The PDK used here is ASAP7 with modified .lib files: the timing, capacitance and power values were changed, while the .lef, .gds and wire RC files are unchanged. All results below are for the modified .lib, and differ from what the original PDK gives.

### config.mk
export PLATFORM = asap7
export DESIGN_NAME = stb_offset_sweep
export DESIGN_NICKNAME = d
export VERILOG_FILES = /design/src/rtl/stb_offset_sweep.sv
export SDC_FILE = /design/constraint.sdc
export NUM_CORES = 1
export LEC_CHECK = 0
export ABC_AREA = 1
export BUFFER_PORTS_ARGS = -buffer_cell BUFx2_ASAP7_75t_R
export CAP_MARGIN = 10
export CORE_UTILIZATION = 52
export CORNER = TC
export CTS_CLUSTER_DIAMETER = 20
export DETAILED_ROUTE_END_ITERATION = 12
export GPL_ROUTABILITY_DRIVEN = 0
export MAX_ROUTING_LAYER = M5
export PLACE_DENSITY = 0.68
export SLEW_MARGIN = 10
export SYNTH_ARGS = -nofsm -noshare
export SYNTH_HDL_FRONTEND = slang
export SYNTH_SLANG_ARGS = --single-unit
export TC_NLDM_LIB_FILES = /design/modified/asap7sc7p5t_AO_RVT_TT_nldm_211120.lib /design/modified/asap7sc7p5t_INVBUF_RVT_TT_nldm_220122.lib /design/modified/asap7sc7p5t_OA_RVT_TT_nldm_211120.lib /design/modified/asap7sc7p5t_SIMPLE_RVT_TT_nldm_211120.lib /design/modified/asap7sc7p5t_SEQ_RVT_TT_nldm_220123.lib
### constraint.sdc
# times in ps, capacitances in fF
create_clock -name clk_i -period 1370 [get_ports clk_i]
set_clock_uncertainty 10 [all_clocks]
set_input_delay 68.5 -clock clk_i [delete_from_list [all_inputs] [get_ports clk_i]]
set_output_delay 68.5 -clock clk_i [all_outputs]
set_load 1 [all_outputs]
### src/rtl/stb_offset_sweep.sv
`default_nettype none
// ============================================================================
//  Module      : stb_offset_sweep
//  Description : Calibration strobe sweeper. Re-emits the master strobe
//                delayed by a programmable offset that steps through one
//                full measured period, a configurable number of strobes per
//                offset point, under a start/done handshake.
//  Revision    : 1.0 - initial release
// ============================================================================
module stb_offset_sweep #(
    parameter int CNT_WIDTH  = 32,
    parameter int STEP_WIDTH = 16
) (
    input  logic                  clk_i,
    input  logic                  rst_i,
    input  logic                  stb_i,
    input  logic [CNT_WIDTH-1:0]  period_i,
    input  logic                  period_valid_i,
    input  logic                  start_i,
    input  logic [STEP_WIDTH-1:0] step_i,
    input  logic [7:0]            reps_i,
    output logic                  stb_o,
    output logic [CNT_WIDTH-1:0]  offset_o,
    output logic                  busy_o,
    output logic                  done_o,
    output logic                  err_o
);

    // ------------------------------------------------------------------------
    // State encoding
    // ------------------------------------------------------------------------
    typedef enum logic [1:0] {
        S_IDLE  = 2'd0,
        S_ARM   = 2'd1,
        S_DELAY = 2'd2
    } state_t;

    // Offset arithmetic is done one bit wider than the counters so that
    // offset + step can never wrap past the period comparison.
    localparam int c_NXT_WIDTH = CNT_WIDTH + 1;

    state_t                  r_state;
    logic                    r_stb_prev;
    logic [CNT_WIDTH-1:0]    r_per;
    logic [CNT_WIDTH-1:0]    r_offset;
    logic [CNT_WIDTH-1:0]    r_dly;
    logic [STEP_WIDTH-1:0]   r_step;
    logic [7:0]              r_reps;
    logic [7:0]              r_rep_cnt;
    logic                    r_stb;
    logic                    r_done;
    logic                    r_err;

    logic                    w_edge;
    logic                    w_start_ok;
    logic [7:0]              w_reps_eff;
    logic                    w_last_rep;
    logic [c_NXT_WIDTH-1:0]  w_nxt;
    logic                    w_sweep_end;

    // ------------------------------------------------------------------------
    // Combinational helpers
    // ------------------------------------------------------------------------
    assign w_edge      = stb_i & ~r_stb_prev;
    assign w_start_ok  = period_valid_i & (period_i != '0) & (step_i != '0);
    // A repetition count of zero still emits one strobe per point.
    assign w_reps_eff  = (r_reps == 8'd0) ? 8'd1 : r_reps;
    assign w_last_rep  = (r_rep_cnt >= w_reps_eff);
    assign w_nxt       = {1'b0, r_offset}
                       + {{(c_NXT_WIDTH-STEP_WIDTH){1'b0}}, r_step};
    assign w_sweep_end = (w_nxt >= {1'b0, r_per});

    // Previous strobe level for rising-edge detection.
    always_ff @(posedge clk_i) begin
        if (rst_i) begin
            r_stb_prev <= 1'b0;
        end else begin
            r_stb_prev <= stb_i;
        end
    end

    // Sweep controller: arm on an edge, count out the offset, pulse, then
    // decide in the following cycle whether to repeat, advance or finish.
    // The registered strobe doubles as the "pulse just issued" marker, which
    // is what places done_o one cycle after the final strobe.
    always_ff @(posedge clk_i) begin
        if (rst_i) begin
            r_state   <= S_IDLE;
            r_per     <= '0;
            r_step    <= '0;
            r_reps    <= '0;
            r_offset  <= '0;
            r_dly     <= '0;
            r_rep_cnt <= '0;
            r_stb     <= 1'b0;
            r_done    <= 1'b0;
            r_err     <= 1'b0;
        end else begin
            r_stb  <= 1'b0;
            r_done <= 1'b0;
            case (r_state)
                S_IDLE: begin
                    if (start_i) begin
                        if (w_start_ok) begin
                            r_per     <= period_i;
                            r_step    <= step_i;
                            r_reps    <= reps_i;
                            r_offset  <= '0;
                            r_rep_cnt <= '0;
                            r_err     <= 1'b0;
                            r_state   <= S_ARM;
                        end else begin
                            r_err <= 1'b1;
                        end
                    end
                end

                S_ARM: begin
                    if (!period_valid_i) begin
                        r_err   <= 1'b1;
                        r_state <= S_IDLE;
                    end else if (w_edge) begin
                        r_dly   <= r_offset;
                        r_state <= S_DELAY;
                    end
                end

                S_DELAY: begin
                    if (!period_valid_i) begin
                        r_err   <= 1'b1;
                        r_state <= S_IDLE;
                    end else if (r_stb) begin
                        // Cycle after the pulse: repeat, advance or finish.
                        if (!w_last_rep) begin
                            r_state <= S_ARM;
                        end else begin
                            r_rep_cnt <= '0;
                            if (w_sweep_end) begin
                                r_done  <= 1'b1;
                                r_state <= S_IDLE;
                            end else begin
                                r_offset <= w_nxt[CNT_WIDTH-1:0];
                                r_state  <= S_ARM;
                            end
                        end
                    end else if (r_dly == '0) begin
                        // A coincident edge is deliberately ignored here.
                        r_stb     <= 1'b1;
                        r_rep_cnt <= r_rep_cnt + 8'd1;
                    end else if (w_edge) begin
                        // New edge before the delay expired: the period has
                        // shrunk below the offset, restart from this edge.
                        r_err <= 1'b1;
                        r_dly <= r_offset;
                    end else begin
                        r_dly <= r_dly - 1'b1;
                    end
                end

                default: begin
                    r_state <= S_IDLE;
                end
            endcase
        end
    end

    // ------------------------------------------------------------------------
    // Outputs (all driven straight from registers)
    // ------------------------------------------------------------------------
    assign stb_o    = r_stb;
    assign done_o   = r_done;
    assign err_o    = r_err;
    assign offset_o = r_offset;
    assign busy_o   = (r_state != S_IDLE);

endmodule
`default_nettype wire
### asap7_excerpts/config.mk
# Some lines of asap7/config.mk
# A value set with ?= is a default, which the design's own settings replace.
export DONT_USE_CELLS          = *x1p*_ASAP7* *xp*_ASAP7*
export DONT_USE_CELLS          += SDF* ICG*
export PLACE_DENSITY ?= 0.60
export MIN_ROUTING_LAYER       ?= M2
export MIN_CLK_ROUTING_LAYER   ?= M4
export MAX_ROUTING_LAYER       ?= M7
### asap7_excerpts/tech.lef
# Some lines of asap7/lef/asap7_tech_1x_201209.lef
LAYER M1
  TYPE ROUTING ;
  DIRECTION VERTICAL ;
  PITCH 0.036 ;
  WIDTH 0.018 ;
END M1
LAYER M2
  TYPE ROUTING ;
  DIRECTION HORIZONTAL ;
  WIDTH 0.018 ;
  PITCH 0.045 0.036 ;
END M2
LAYER M3
  TYPE ROUTING ;
  DIRECTION VERTICAL ;
  PITCH 0.036 ;
  WIDTH 0.018 ;
END M3
LAYER M4
  TYPE ROUTING ;
  DIRECTION HORIZONTAL ;
  PITCH 0.048 ;
  WIDTH 0.024 ;
END M4
LAYER M5
  TYPE ROUTING ;
  DIRECTION VERTICAL ;
  PITCH 0.048 ;
  WIDTH 0.024 ;
END M5
LAYER M6
  TYPE ROUTING ;
  DIRECTION HORIZONTAL ;
  PITCH 0.064 ;
  WIDTH 0.032 ;
END M6
LAYER M7
  TYPE ROUTING ;
  DIRECTION VERTICAL ;
  PITCH 0.064 ;
  WIDTH 0.032 ;
  TYPE ROUTING ;
  DIRECTION VERTICAL ;
END M7
# Some lines of asap7/lef/asap7sc7p5t_28_R_1x_220121a.lef
SITE asap7sc7p5t
  CLASS CORE ;
  SIZE 0.054 BY 0.270 ;
END asap7sc7p5t
### asap7_excerpts/setRC.tcl
# Some lines of asap7/setRC.tcl
# Resistance in kohm and capacitance in fF, per um of wire. Final timing uses extracted values instead.
set_layer_rc -layer M2 -resistance 4.62311E-02 -capacitance 1.84542E-01
set_layer_rc -layer M3 -resistance 3.63251E-02 -capacitance 1.53955E-01
set_layer_rc -layer M4 -resistance 2.03083E-02 -capacitance 1.89434E-01
set_layer_rc -layer M5 -resistance 1.93005E-02 -capacitance 1.71593E-01
set_layer_rc -layer M6 -resistance 1.18619E-02 -capacitance 1.76146E-01
set_layer_rc -layer M7 -resistance 1.25311E-02 -capacitance 1.47030E-01
set_wire_rc -signal -resistance 3.23151E-02 -capacitance 1.73323E-01
set_wire_rc -clock -resistance 5.13971E-02 -capacitance 1.44549E-01
### asap7_excerpts/modified/cells.lib
/* modified .lib (not the original values) */
/* An excerpt, not the whole library; the values are the modified ones that the flow read. Cells:
   for some kinds of gate, the type with the most instances after synthesis (run 1). It also covers
   part of the worst setup path after layout (run 1). Some of that path's arcs have their delay
   table, with only the index points near the path's slews and loads. Further tables are examples,
   with their first few index points only. Units and nominal conditions, the same in each file, are
   given once. Everything else is left out. */
/* /design/modified/asap7sc7p5t_AO_RVT_TT_nldm_211120.lib (modified) */
library (asap7sc7p5t_AO_RVT_TT_nldm_211120) {
  delay_model : table_lookup;
  capacitive_load_unit (1,ff);
  leakage_power_unit : "1pW";
  time_unit : "1ps";
  voltage_unit : "1V";
  nom_voltage : 0.7;
  lu_table_template (delay_template_7x7_x1) {
    variable_1 : input_net_transition;
    variable_2 : total_output_net_capacitance;
  }
  cell (AO21x1_ASAP7_75t_R) {
    area : 0.08748;
    leakage_power () {
      value : 104.346;
    }
    pin (Y) {
      direction : output;
      function : "(A1 * A2) + (B)";
      timing () {
        related_pin : "A1";
        timing_sense : positive_unate;
        timing_type : combinational;
        cell_rise (delay_template_7x7_x1) {
          index_1 ("5, 10, 20");
          index_2 ("0.72, 1.44, 2.88");
          values ( \
            "29.4499, 35.2301, 45.7335", \
            "31.4067, 37.1842, 47.6779", \
            "35.0012, 40.7848, 51.2998" \
          );
        }
      }
    }
    pin (A1) {
      direction : input;
      capacitance : 0.511543;
    }
    pin (A2) {
      direction : input;
      capacitance : 0.524418;
    }
    pin (B) {
      direction : input;
      capacitance : 0.525078;
    }
  }
}
/* /design/modified/asap7sc7p5t_INVBUF_RVT_TT_nldm_220122.lib (modified) */
library (asap7sc7p5t_INVBUF_RVT_TT_nldm_211120) {
  lu_table_template (delay_template_7x7_x1) {
    variable_1 : input_net_transition;
    variable_2 : total_output_net_capacitance;
  }
  cell (BUFx2_ASAP7_75t_R) {
    area : 0.0729;
    leakage_power () {
      value : 92.7697;
    }
    pin (Y) {
      direction : output;
      function : "A";
    }
    pin (A) {
      direction : input;
      capacitance : 0.379338;
    }
  }
  cell (BUFx6f_ASAP7_75t_R) {
    area : 0.1458;
    pin (Y) {
      direction : output;
      function : "A";
      timing () {
        related_pin : "A";
        timing_sense : positive_unate;
        timing_type : combinational;
        cell_fall (delay_template_7x7_x1) {
          index_1 ("10, 20, 40");
          index_2 ("23.04, 46.08");
          values ( \
            "45.6377, 64.8742", \
            "50.9283, 70.1367", \
            "60.3922, 79.5753" \
          );
        }
      }
    }
    pin (A) {
      direction : input;
      capacitance : 0.854038;
    }
  }
  cell (INVx1_ASAP7_75t_R) {
    area : 0.04374;
    leakage_power () {
      value : 33.2532;
    }
    pin (Y) {
      direction : output;
      function : "!A";
    }
    pin (A) {
      direction : input;
      capacitance : 0.533138;
    }
  }
  cell (INVx2_ASAP7_75t_R) {
    area : 0.05832;
    pin (Y) {
      direction : output;
      function : "!A";
      timing () {
        related_pin : "A";
        timing_sense : negative_unate;
        timing_type : combinational;
        cell_fall (delay_template_7x7_x1) {
          index_1 ("40, 80");
          index_2 ("1.44, 2.88, 5.76");
          values ( \
            "12.4738, 17.102, 23.9892", \
            "16.275, 22.677, 32.3141" \
          );
        }
      }
    }
    pin (A) {
      direction : input;
      capacitance : 1.02582;
    }
  }
}
/* /design/modified/asap7sc7p5t_OA_RVT_TT_nldm_211120.lib (modified) */
library (asap7sc7p5t_OA_RVT_TT_nldm_211120) {
  lu_table_template (delay_template_7x7_x1) {
    variable_1 : input_net_transition;
    variable_2 : total_output_net_capacitance;
  }
  power_lut_template (power_template_7x7_x1) {
    variable_1 : input_transition_time;
    variable_2 : total_output_net_capacitance;
  }
  cell (OAI21x1_ASAP7_75t_R) {
    area : 0.11664;
    leakage_power () {
      value : 144.288;
    }
    pin (Y) {
      direction : output;
      function : "(!A1 * !A2) + (!B)";
      timing () {
        related_pin : "A2";
        timing_sense : negative_unate;
        timing_type : combinational;
        cell_fall (delay_template_7x7_x1) {
          index_1 ("10, 20, 40");
          index_2 ("0.72, 1.44, 2.88");
          values ( \
            "10.2484, 12.6088, 17.2582", \
            "12.4534, 15.1179, 19.9947", \
            "15.7496, 18.9682, 24.6126" \
          );
        }
      }
      internal_power () {
        related_pin : "B";
        when : "(!A1 * A2)";
        rise_power (power_template_7x7_x1) {
          index_1 ("5, 10, 20");
          index_2 ("0.72, 1.44, 2.88");
          values ( \
            "0.455621, 0.460515, 0.468378", \
            "0.44235, 0.451213, 0.454434", \
            "0.436583, 0.439173, 0.44939" \
          );
        }
      }
    }
    pin (A1) {
      direction : input;
      capacitance : 0.94554;
    }
    pin (A2) {
      direction : input;
      capacitance : 0.809622;
    }
    pin (B) {
      direction : input;
      capacitance : 1.06309;
    }
  }
}
/* /design/modified/asap7sc7p5t_SIMPLE_RVT_TT_nldm_211120.lib (modified) */
library (asap7sc7p5t_SIMPLE_RVT_TT_nldm_211120) {
  lu_table_template (delay_template_7x7_x1) {
    variable_1 : input_net_transition;
    variable_2 : total_output_net_capacitance;
  }
  power_lut_template (power_template_7x7_x1) {
    variable_1 : input_transition_time;
    variable_2 : total_output_net_capacitance;
  }
  cell (AND3x1_ASAP7_75t_R) {
    area : 0.08748;
    leakage_power () {
      value : 111.844;
    }
    pin (Y) {
      direction : output;
      function : "(A * B * C)";
      timing () {
        related_pin : "A";
        timing_sense : positive_unate;
        timing_type : combinational;
        cell_rise (delay_template_7x7_x1) {
          index_1 ("5, 10, 20");
          index_2 ("0.72, 1.44");
          values ( \
            "27.379, 32.107", \
            "28.9988, 33.7859", \
            "32.5814, 37.2309" \
          );
        }
      }
    }
    pin (A) {
      direction : input;
      capacitance : 0.460009;
    }
    pin (B) {
      direction : input;
      capacitance : 0.431352;
    }
    pin (C) {
      direction : input;
      capacitance : 0.430786;
    }
  }
  cell (MAJx2_ASAP7_75t_R) {
    area : 0.13122;
    leakage_power () {
      value : 119.951;
    }
    pin (Y) {
      direction : output;
      function : "(A * B) + (A * C) + (B * C)";
      timing () {
        related_pin : "A";
        timing_sense : positive_unate;
        timing_type : combinational;
        cell_rise (delay_template_7x7_x1) {
          index_1 ("5, 10, 20");
          index_2 ("1.44, 2.88, 5.76");
          values ( \
            "22.4607, 26.4463, 33.2135", \
            "23.9896, 27.9673, 34.7342", \
            "27.3423, 31.3044, 38.0704" \
          );
        }
      }
    }
    pin (A) {
      direction : input;
      capacitance : 0.45419;
    }
    pin (B) {
      direction : input;
      capacitance : 0.85706;
    }
    pin (C) {
      direction : input;
      capacitance : 0.728848;
    }
  }
  cell (NAND2x1_ASAP7_75t_R) {
    area : 0.08748;
    leakage_power () {
      value : 72.9884;
    }
    pin (Y) {
      direction : output;
      function : "(!A) + (!B)";
      timing () {
        related_pin : "B";
        timing_sense : negative_unate;
        timing_type : combinational;
        cell_rise (delay_template_7x7_x1) {
          index_1 ("5, 10, 20, 40, 80");
          index_2 ("0.72, 1.44, 2.88, 5.76");
          values ( \
            "9.17671, 12.516, 18.9051, 31.4193", \
            "11.0766, 14.3538, 20.7561, 33.3455", \
            "14.5062, 18.2901, 24.6901, 37.2239", \
            "19.3757, 24.5384, 32.576, 45.5797", \
            "26.3264, 33.4592, 44.3477, 60.9119" \
          );
        }
      }
      internal_power () {
        related_pin : "B";
        rise_power (power_template_7x7_x1) {
          index_1 ("5, 10");
          index_2 ("0.72, 1.44");
          values ( \
            "0.383912, 0.399184", \
            "0.368809, 0.380774" \
          );
        }
      }
    }
    pin (A) {
      direction : input;
      capacitance : 0.722834;
    }
    pin (B) {
      direction : input;
      capacitance : 0.722942;
    }
  }
  cell (NOR2x1_ASAP7_75t_R) {
    area : 0.08748;
    leakage_power () {
      value : 79.6009;
    }
    pin (Y) {
      direction : output;
      function : "(!A * !B)";
    }
    pin (A) {
      direction : input;
      capacitance : 1.00136;
    }
    pin (B) {
      direction : input;
      capacitance : 1.01718;
    }
  }
  cell (NOR2x2_ASAP7_75t_R) {
    area : 0.1458;
    pin (Y) {
      direction : output;
      function : "(!A * !B)";
      timing () {
        related_pin : "B";
        timing_sense : negative_unate;
        timing_type : combinational;
        cell_rise (delay_template_7x7_x1) {
          index_1 ("20, 40");
          index_2 ("2.88, 5.76, 11.52");
          values ( \
            "16.01, 21.7877, 33.1574", \
            "20.4957, 27.949, 39.6375" \
          );
        }
      }
    }
    pin (A) {
      direction : input;
      capacitance : 1.93079;
    }
    pin (B) {
      direction : input;
      capacitance : 2.05083;
    }
  }
  cell (OR3x1_ASAP7_75t_R) {
    area : 0.08748;
    leakage_power () {
      value : 78.0413;
    }
    pin (Y) {
      direction : output;
      function : "(A) + (B) + (C)";
      timing () {
        related_pin : "A";
        timing_sense : positive_unate;
        timing_type : combinational;
        cell_rise (delay_template_7x7_x1) {
          index_1 ("5, 10");
          index_2 ("0.72, 1.44, 2.88");
          values ( \
            "20.3562, 25.0384, 33.9365", \
            "22.92, 27.5934, 36.5055" \
          );
        }
      }
    }
    pin (A) {
      direction : input;
      capacitance : 0.402226;
    }
    pin (B) {
      direction : input;
      capacitance : 0.376082;
    }
    pin (C) {
      direction : input;
      capacitance : 0.376277;
    }
  }
  cell (XOR2x2_ASAP7_75t_R) {
    area : 0.16038;
    leakage_power () {
      value : 260.832;
    }
    pin (Y) {
      direction : output;
      function : "(A * !B) + (!A * B)";
      timing () {
        related_pin : "A";
        timing_sense : positive_unate;
        timing_type : combinational;
        when : "!B";
        cell_rise (delay_template_7x7_x1) {
          index_1 ("5, 10");
          index_2 ("1.44, 2.88, 5.76");
          values ( \
            "37.8516, 44.2711, 55.273", \
            "39.8338, 46.2489, 57.2506" \
          );
        }
      }
    }
    pin (A) {
      direction : input;
      capacitance : 0.644586;
    }
    pin (B) {
      direction : input;
      capacitance : 0.680422;
    }
  }
}
/* /design/modified/asap7sc7p5t_SEQ_RVT_TT_nldm_220123.lib (modified) */
library (asap7sc7p5t_SEQ_RVT_TT_nldm_220123) {
  lu_table_template (delay_template_7x7) {
    variable_1 : input_net_transition;
    variable_2 : total_output_net_capacitance;
  }
  power_lut_template (passive_power_template_7x1) {
    variable_1 : input_transition_time;
  }
  cell (DFFHQNx1_ASAP7_75t_R) {
    area : 0.2916;
    leakage_power () {
      value : 183.79;
    }
    pin (QN) {
      direction : output;
      function : "IQN";
      timing () {
        related_pin : "CLK";
        timing_sense : non_unate;
        timing_type : rising_edge;
        cell_fall (delay_template_7x7) {
          index_1 ("20, 40, 80");
          index_2 ("2.88, 5.76, 11.52");
          values ( \
            "115.757, 138.255, 175.602", \
            "125.944, 148.445, 185.82", \
            "139.955, 162.47, 199.829" \
          );
        }
      }
    }
    pin (CLK) {
      direction : input;
      capacitance : 0.436757;
      internal_power () {
        when : "(!D * !QN)";
        fall_power (passive_power_template_7x1) {
          index_1 ("5, 10, 20");
          values ( \
            "1.09603, 1.08947, 1.07821" \
          );
        }
      }
    }
    pin (D) {
      direction : input;
      capacitance : 0.514116;
    }
    ff (IQN,IQNN) {
      clocked_on : "CLK";
      next_state : "!D";
    }
  }
}
(results with the modified .lib)
Cells and area after synthesis (run 1), for the excerpt's cell types.
Cells by type: NAND2x1 (count 356, area 31.143 µm²); INVx1 (count 297, area 12.991 µm²); OAI21x1 (count 180, area 20.995 µm²); NOR2x1 (count 169, area 14.784 µm²); DFFHQNx1 (count 134, area 39.074 µm²); BUFx2 (count 94, area 6.853 µm²); INVx2 (count 41, area 2.391 µm²); NOR2x2 (count 40, area 5.832 µm²); AO21x1 (count 37, area 3.237 µm²); AND3x1 (count 29, area 2.537 µm²); BUFx6f (count 15, area 2.187 µm²); XOR2x2 (count 7, area 1.123 µm²); MAJx2 (count 7, area 0.919 µm²); OR3x1 (count 5, area 0.437 µm²); types not in the excerpt (25) (count 273, area 38.098 µm²); all cells (count 1684, area 182.600 µm²).

Worst setup path after layout (run 1), arc by arc. Loads are pin plus wire capacitance. Wire resistance can move a delay away from a plain table lookup.

Path type: register -> register. Launch clock arrival: 121.2 ps.

Arc by arc: DFFHQNx1 (pins CLK -> QN, edge in and out rise -> fall, wire delay to the input 0.0 ps, slew at the input 24.1 ps, output load 6.20 fF, arc delay 142.8 ps, arrival at the output 264.0 ps); NAND2x1 (pins A -> Y, edge in and out fall -> rise, wire delay to the input 0.7 ps, slew at the input 104.2 ps, output load 3.22 fF, arc delay 55.2 ps, arrival at the output 320.0 ps); INVx2 (pins A -> Y, edge in and out rise -> fall, wire delay to the input 0.6 ps, slew at the input 61.2 ps, output load 3.09 fF, arc delay 20.6 ps, arrival at the output 341.1 ps); NOR2x2 (pins B -> Y, edge in and out fall -> rise, wire delay to the input 0.2 ps, slew at the input 23.9 ps, output load 3.76 fF, arc delay 18.6 ps, arrival at the output 359.9 ps); NAND2x1 (pins B -> Y, edge in and out rise -> fall, wire delay to the input 0.3 ps, slew at the input 26.2 ps, output load 2.26 fF, arc delay 18.7 ps, arrival at the output 378.9 ps); OAI21x1 (pins A2 -> Y, edge in and out fall -> rise, wire delay to the input 0.1 ps, slew at the input 24.1 ps, output load 0.64 fF, arc delay 16.3 ps, arrival at the output 395.3 ps); INVx1 (pins A -> Y, edge in and out rise -> fall, wire delay to the input 0.0 ps, slew at the input 25.5 ps, output load 1.73 fF, arc delay 15.5 ps, arrival at the output 410.9 ps); NAND2x1 (pins A -> Y, edge in and out fall -> rise, wire delay to the input 0.1 ps, slew at the input 17.7 ps, output load 2.22 fF, arc delay 22.9 ps, arrival at the output 433.9 ps); NAND2x1 (pins A -> Y, edge in and out rise -> fall, wire delay to the input 0.3 ps, slew at the input 29.9 ps, output load 1.94 fF, arc delay 17.8 ps, arrival at the output 452.0 ps); NAND2x1 (pins B -> Y, edge in and out fall -> rise, wire delay to the input 0.1 ps, slew at the input 19.8 ps, output load 1.96 fF, arc delay 20.5 ps, arrival at the output 472.6 ps); NAND2x1 (pins B -> Y, edge in and out rise -> fall, wire delay to the input 0.2 ps, slew at the input 27.1 ps, output load 1.56 fF, arc delay 16.2 ps, arrival at the output 488.9 ps); NAND2x2 (pins B -> Y, edge in and out fall -> rise, wire delay to the input 0.1 ps, slew at the input 18.9 ps, output load 2.75 fF, arc delay 17.5 ps, arrival at the output 506.6 ps); [13 not listed]; NAND3x1 (pins A -> Y, edge in and out fall -> rise, wire delay to the input 0.1 ps, slew at the input 20.4 ps, output load 1.09 fF, arc delay 18.0 ps, arrival at the output 722.3 ps); NOR2x1 (pins B -> Y, edge in and out rise -> fall, wire delay to the input 0.1 ps, slew at the input 25.6 ps, output load 1.02 fF, arc delay 14.1 ps, arrival at the output 736.5 ps); NAND3x1 (pins A -> Y, edge in and out fall -> rise, wire delay to the input 0.1 ps, slew at the input 18.6 ps, output load 1.06 fF, arc delay 17.2 ps, arrival at the output 753.8 ps); NOR2x1 (pins B -> Y, edge in and out rise -> fall, wire delay to the input 0.1 ps, slew at the input 30.9 ps, output load 0.79 fF, arc delay 14.0 ps, arrival at the output 767.8 ps); NAND2x1 (pins B -> Y, edge in and out fall -> rise, wire delay to the input 0.1 ps, slew at the input 13.7 ps, output load 0.94 fF, arc delay 13.4 ps, arrival at the output 781.3 ps); NAND3x1 (pins C -> Y, edge in and out rise -> fall, wire delay to the input 0.1 ps, slew at the input 20.4 ps, output load 2.54 fF, arc delay 18.9 ps, arrival at the output 800.2 ps); NOR3x1 (pins A -> Y, edge in and out fall -> rise, wire delay to the input 0.3 ps, slew at the input 24.8 ps, output load 0.96 fF, arc delay 14.9 ps, arrival at the output 815.4 ps); OAI21x1 (pins A2 -> Y, edge in and out rise -> fall, wire delay to the input 0.1 ps, slew at the input 19.5 ps, output load 1.90 fF, arc delay 16.5 ps, arrival at the output 832.0 ps); BUFx6f (pins A -> Y, edge in and out fall -> fall, wire delay to the input 0.1 ps, slew at the input 28.2 ps, output load 31.11 fF, arc delay 56.0 ps, arrival at the output 888.1 ps); NAND2x1 (pins B -> Y, edge in and out fall -> rise, wire delay to the input 13.7 ps, slew at the input 78.5 ps, output load 1.07 fF, arc delay 29.4 ps, arrival at the output 931.2 ps); INVx2 (pins A -> Y, edge in and out rise -> fall, wire delay to the input 0.0 ps, slew at the input 40.7 ps, output load 2.09 fF, arc delay 14.5 ps, arrival at the output 945.8 ps); NOR2x2 (pins A -> Y, edge in and out fall -> rise, wire delay to the input 0.2 ps, slew at the input 16.6 ps, output load 0.58 fF, arc delay 10.6 ps, arrival at the output 956.6 ps).

Data arrival time: 956.7 ps. Required time: 1456.3 ps. Setup slack: 499.6 ps.

(results with the modified .lib)
==> results.md, run 1 <==
- Largest net degree at the start of global routing: 90
- Status: completed
- Slew Viols, Final: 0
- First-pass GRT wire length: between 5000 and 6000 µm
- Unrepaired setup endpoints after global routing: false
- Synth Net Count: 1747
- Later-pin clock latency in the skew report: ~120 ps
- I/O pin count: between 90 and 100
- # clock sinks: 134
- Top FF cell, synth: DFFHQNx1
- Power Total: 0.644 mW
- FFs w/ async S/R, synth: 0%
- Cell Rows: 69
- Largest cells by area after synthesis: DFFHQNx1, NAND2x1, OAI21x1
- Setup CP Type: reg -> reg
- # setup viols final: 0
- CTS Buffer Depth: 2
- Pre-antenna DRT Iters: 4
- Vias in the first global route: 11779
- Via/cell ratio: 6.58
- Wire length per cell: slightly below 2 µm
- Critical Path RT: 1456 ps
- Critical Path AT: roughly 960 ps
- F_max: roughly 1100 MHz
- CP Capture Type: register
- VDD IR max: about 1.3 mV
- Min-Delay Path Class: in -> reg
- Post-layout min period: 870 ps
- Max layer used: M5
- Fin nets: 1823
- Critical-path top delay cell: DFFHQNx1
- FF+latch count, synth: roughly 130
- H-tree depth: 4
- Synth warn: 1
- Worst-Margin Slew: 271 ps
- Routed WL: 3670 µm
- Most frequent cell after synthesis: NAND2x1
- Port buffer count: 96
- Synth top area share: 21.4%
- Post-synth top cells: NAND2x1, INVx1, OAI21x1, NOR2x1, DFFHQNx1
- Synth area leader: DFFHQNx1
- Post-CTS setup buffers: 0
- Die area: 430 µm²
- GRT overflow: 0
- Pwr dens: 3320 nW/µm²
- Clk slew on worst S/H paths: 24 ps
- Hold Violations, Final: 0
- Cts hold-fix bufs: 90
- Core Box Area: ~350 µm²
- GRT Total Usage: 13.7%
- Crit share post-route: 63.5%
- CP Launch Type: register
- Die W: 20.7 µm
- Root Driver: BUFx4
- Wire length on M2: approximately 1400 µm
- Register area share after synthesis: 21.4%
- Detailed Place HPWL: between 2000 and 3000 µm
- Setup TNS Final: 0 ps
- CTS Buf Count: 17
- Share of layout cells above drive strength 1: between 20% and 30%
- Largest stage delay, worst path: 143 ps
- Die H: 20.7 µm
- Leak: approximately 130 nW
- # diodes: 0
- DRT iter0 DRCs: 207
- Mapped Avg Cell Area: about 0.11 µm²
- CP dominant cell by count: NAND2x1
- Crit path max fanout: 34
- Antenna Nets Post-Route: 0
- Drt drc: 0
- Synth-to-Final Area Change: 6.36%
- Initial Utilization: between 50% and 60%
- Relative slew slack: 15.4%
- Post-synthesis cell count: 1684
- Max-cap violations: 0
- Wire length on M4: between 200 and 250 µm
- M3 WL: 1920 µm
- Routed via count: 12572
- Post-synthesis cell type count: 39
- Syn Std Cell Area: roughly 180 µm²
- Post-CTS Resized: 0
- CTS tree: built
==> cells by family (layout without fill, tap and decap cells) <==
kind of cell | Yosys count | after routing | share of synthesized area (%)
AND/OR/NAND/NOR | 758 | 758 | 42.8
buffers and inverters | 477 | 565 | 15.7
adder cells (fa/ha/maj) | 9 | 9 | 0.727
AO/OA/AOI/OAI | 293 | 293 | 18.3
XOR/XNOR | 13 | 13 | 1.15
flip-flops | 134 | 134 | 21.4
==> per-layer routing <==
metal | global-route usage (%) | vias to the layer above
M1 | - | 5262
M2 | 23.2 | 6750
M3 | 23.0 | 489
M4 | 2.26 | 71
M5 | 2.22 | 0
M6 | - | 0
M7 | - | -
==> placed cells by master, fill, tap and decap left out, drive strengths merged, types with 16 or more instances in the layout <==
cell type and count:
NOR2 209, OA211 59, AND3 30, NAND3 73, AND2 16, DFFHQN 134, INV 348, NAND2 389
OAI21 180, BUF 217, AO21 37, NOR3 16
==> per-stage QoR <==
stage / cells / setup WS, ps / util, % / hold WS [ps] / instance area [µm²]
global placement: 1789 / 514 / 52.2 / 89.3 / 182
CTS: 1910 / 505 / 55.8 / 3.78 / 194
floorplan: 1684 / 595 / - / 48.4 / 183
detailed placement: 1789 / 508 / 52.2 / 88.4 / 182
finish: 1910 / 500 / 55.8 / 7.16 / 194
global route: 1910 / 456 / 55.8 / 1.10 / 194
==> worst paths after layout <==
check	start	slack (ps)	depth (start not counted)	to
max	offset_o[5]$_SDFFE_PP0P_	500	35	offset_o[19]$_SDFFE_PP0P_
min	rst_i	7	4	r_state[1]$_SDFFE_PP0P_
max reg2reg	offset_o[5]$_SDFFE_PP0P_	500	35	offset_o[19]$_SDFFE_PP0P_
min reg2reg	r_dly[10]$_SDFFE_PP0P_	91	3	r_dly[10]$_SDFFE_PP0P_
==> report_power, final <==
part / leakage [nW] / internal (mW) / switching [mW]
Clock: 6.13 / 0.144 / 0.0475
Combinational: 104 / 0.104 / 0.0867
Sequential: 24.0 / 0.249 / 0.0127
==> cell type report <==
cell class / instances / area, µm²
multi-input combinational: 1073 / 115
inverter: 341 / 15.6
timing repair buffer: 193 / 14.6
clock buffer: 24 / 5.38
fill: 1925 / 154
clock inverter: 7 / 0.685
tap: 138 / 4.02
sequential: 134 / 39.1
==> registers in the layout, summed over array words and instances (netlist names) <==
name        count
offset_o       32
r_dly          32
r_per          32
r_step         16
r_rep_cnt       8
r_reps          8
r_state         2
done_o          1
err_o           1
r_stb_prev      1
stb_o           1
==> worst max-delay path, delay by kind of cell, from the launching register on <==
kind            cells  cell delay, ps
compound gates      4              52
simple gates       23             428
flops               1             143
buf+inv             7             147
fa+ha+maj           1              46
Note: power is estimated with default switching activity, not from simulation.
==> inputs of run 2 (changes only) <==
==> constraint.sdc (replaced) <==
# times in ps, capacitances in fF
create_clock -name clk_i -period 880 [get_ports clk_i]
set_clock_uncertainty 10 [all_clocks]
set_input_delay 44 -clock clk_i [delete_from_list [all_inputs] [get_ports clk_i]]
set_output_delay 44 -clock clk_i [all_outputs]
set_load 1 [all_outputs]
(results with the modified .lib)
==> run 2 against run 1 <==
First-iteration DRC count unchanged. Critical path depth unchanged. Register-to-register slack lost 460 ps. Largest cell class unchanged. Largest power group unchanged.
==> results.md, run 2 (synthesis gave the netlist of run 1 again) <==
- GRT Total Usage: 13.8% (+0.14 points)
- Fin nets: 1902 (+4.3%)
- DRT iter0 DRCs: 207 (unchanged)
- Critical path origin: offset_o[5]$_SDFFE_PP0P_
- Max-cap violations: 0 (unchanged)
- Worst R2R Start: offset_o[5]$_SDFFE_PP0P_
- Relative slew slack: 31.2% (+16 points)
- Antenna Nets Post-Route: 0 (unchanged)
- Pre-antenna DRT Iters: 3 (-1)
- Pwr dens: 4910 nW/µm² (+48%)
- Status: completed
- Critical Path RT: 971 ps (-485 ps)
- Largest stage delay, worst path: 126 ps (-17 ps)
- CP Capture Type: register
- Critical Path AT: 936 ps (-20 ps)
- Layout Cells excl Fill: 1990 (+4.2%)
- Leading cell type in the layout, fill and taps excluded: NAND2x1
- Cell Rows: 69 (unchanged)
- Via/cell ratio: 6.53 (-0.79%)
- Unrepaired setup endpoints after global routing: false
- Routed WL: 3700 µm (+0.65%)
- CTS Buffer Depth: 2 (unchanged)
- Setup TNS Final: 0 ps (unchanged)
- # clock sinks: 134 (unchanged)
- Crit share post-route: 96.0% (+33 points)
- First-pass GRT wire length: 5890 µm (+1.1%)
- Wire length on M2: 1450 µm (+2.3%)
- Hold Violations, Final: 0 (unchanged)
- Placed Cells: 1806 (+0.95%)
- Worst R2R End: offset_o[19]$_SDFFE_PP0P_
- Root Driver: BUFx4
- Die W: 20.7 µm (unchanged)
- Port buffer count: 96 (unchanged)
- CTS tree: built
- Post-layout min period: 845 ps (-25.2 ps)
- Largest net degree at the start of global routing: 81 (-10%)
- Die area: 430 µm² (unchanged)
- Initial Utilization: 52.5% (unchanged)
- F_max: 1180 MHz (+3.0%)
- Leak: 141 nW (+5.1%)
- VDD IR max: 2.02 mV (+55%)
- Die H: 20.7 µm (unchanged)
- Slew Viols, Final: 0 (unchanged)
- Core Box Area: 348 µm² (unchanged)
- Vias in the first global route: 12266 (+4.1%)
- CTS Buf Count: 17 (unchanged)
- Power Total: 0.987 mW (+53%)
- Crit path buffers/inverters: 7 (unchanged)
- M3 WL: 1950 µm (+1.8%)
- Synth-to-Final Area Change: 10.2%
- GRT overflow: 0 (unchanged)
- # setup viols final: 0 (unchanged)
- Routed via count: 12995 (+3.4%)
- # diodes: 0 (unchanged)
- Worst-Margin Slew: 220 ps (-50.5 ps)
- Critical path depth in cells: 35 (unchanged)
- Wire length per cell: 1.86 µm (-3.4%)
- Reg2Reg Setup Slack: 35 ps (-465 ps)
- Drt drc: 0 (unchanged)
- Most frequent cells in the layout: NAND2x1, INVx1, BUFx2
- Min-Delay Path Class: in -> reg
- CP Capture Point: offset_o[19]$_SDFFE_PP0P_
- Clk slew on worst S/H paths: 30 ps (+5 ps)
- Wire length on M4: 229 µm (-5.0%)
- I/O pin count: 97 (unchanged)
- H-tree depth: 4 (unchanged)
- CP dominant cell by count: NAND2x1
- Post-CTS setup buffers: 0 (unchanged)
- Detailed Place HPWL: 2780 µm (-1.2%)
- CP Launch Type: register
- Worst R2R Path Depth: 35 (unchanged)
- Critical-path top delay cell: DFFHQNx1
- Worst path top cell family by delay: simple AND/OR/NAND/NOR gates
- Crit path max fanout: 30 (-12%)
- Later-pin clock latency in the skew report: 126 ps (+4 ps)
- Worst hold start: period_i[20]
- Share of layout cells above drive strength 1: 28.8% (+3.3 points)
- Setup CP Type: reg -> reg
==> run 2: cell count changes in the layout (fill, tap and decap cells not counted), sizes merged <==
cell | before | now
BUF | 217 | 291
CKINVDC | 0 | 2
INV | 348 | 352
==> run 2: area by class of cell <==
type / instances / area (µm²)
Multi-Input combinational cell: 1073 / 115
Tap cell: 138 / 4.02
Clock buffer: 19 / 4.24
Inverter: 341 / 15.6
Timing Repair Buffer: 272 / 21.6
Sequential cell: 134 / 39.1
Fill cell: 1849 / 147
Clock inverter: 13 / 1.79
==> run 2: where the power goes <==
group          switching [mW]  internal [mW]
combinational           0.138          0.175
sequential             0.0174          0.388
clock                  0.0819          0.187
total                   0.238          0.750
==> run 2: routing by layer <==
layer | vias up | global-route usage [%] | part of all wire, %
M4 | 64 | 2.33 | 6.2
M6 | 0 | - | 0
M7 | - | - | 0
M2 | 7051 | 23.6 | 39
M5 | 0 | 1.81 | 1.6
M1 | 5422 | - | -
M3 | 458 | 23.3 | 53
==> run 2: what timing repair did <==
action | CTS | global route
gates resized for setup | 0 | 1
endpoints found under the setup margin | 0 | 11
hold buffers | 151 | 1
hold endpoints to repair | 63 | 1
==> run 2: worst min path at each step <==
stage                                         end  slack (ps)  cells after the start
after global placement    r_state[1]$_SDFFE_PP0P_          64                      2
after floorplan           r_state[1]$_SDFFE_PP0P_          24                      1
after detailed placement  r_state[1]$_SDFFE_PP0P_          65                      2
after global routing        r_per[1]$_SDFFE_PP0P_           2                      6
after CTS                  r_per[25]$_SDFFE_PP0P_         0.9                      4
final                      r_per[20]$_SDFFE_PP0P_          11                      6
==> run 2: stage by stage <==
stage | hold WS, ps | util (%) | setup slack [ps] | instance area (µm²)
3_5_place_dp | 64.6 | 52.9 | 43.9 | 184
5_1_grt | 2.28 | 57.8 | 2.13 | 201
6_report | 10.6 | 57.8 | 34.8 | 201
4_1_cts | 0.918 | 57.8 | 40.6 | 201
2_1_floorplan | 23.9 | - | 105 | 183
3_3_place_gp | 64.4 | 52.9 | 55.2 | 184
==> run 2: tightest hold or removal path: stages <==
cell     delay, ps
BUFx2           22
BUFx2           27
BUFx2           27
INVx1            9
NAND2x1          8
OA211x2         35
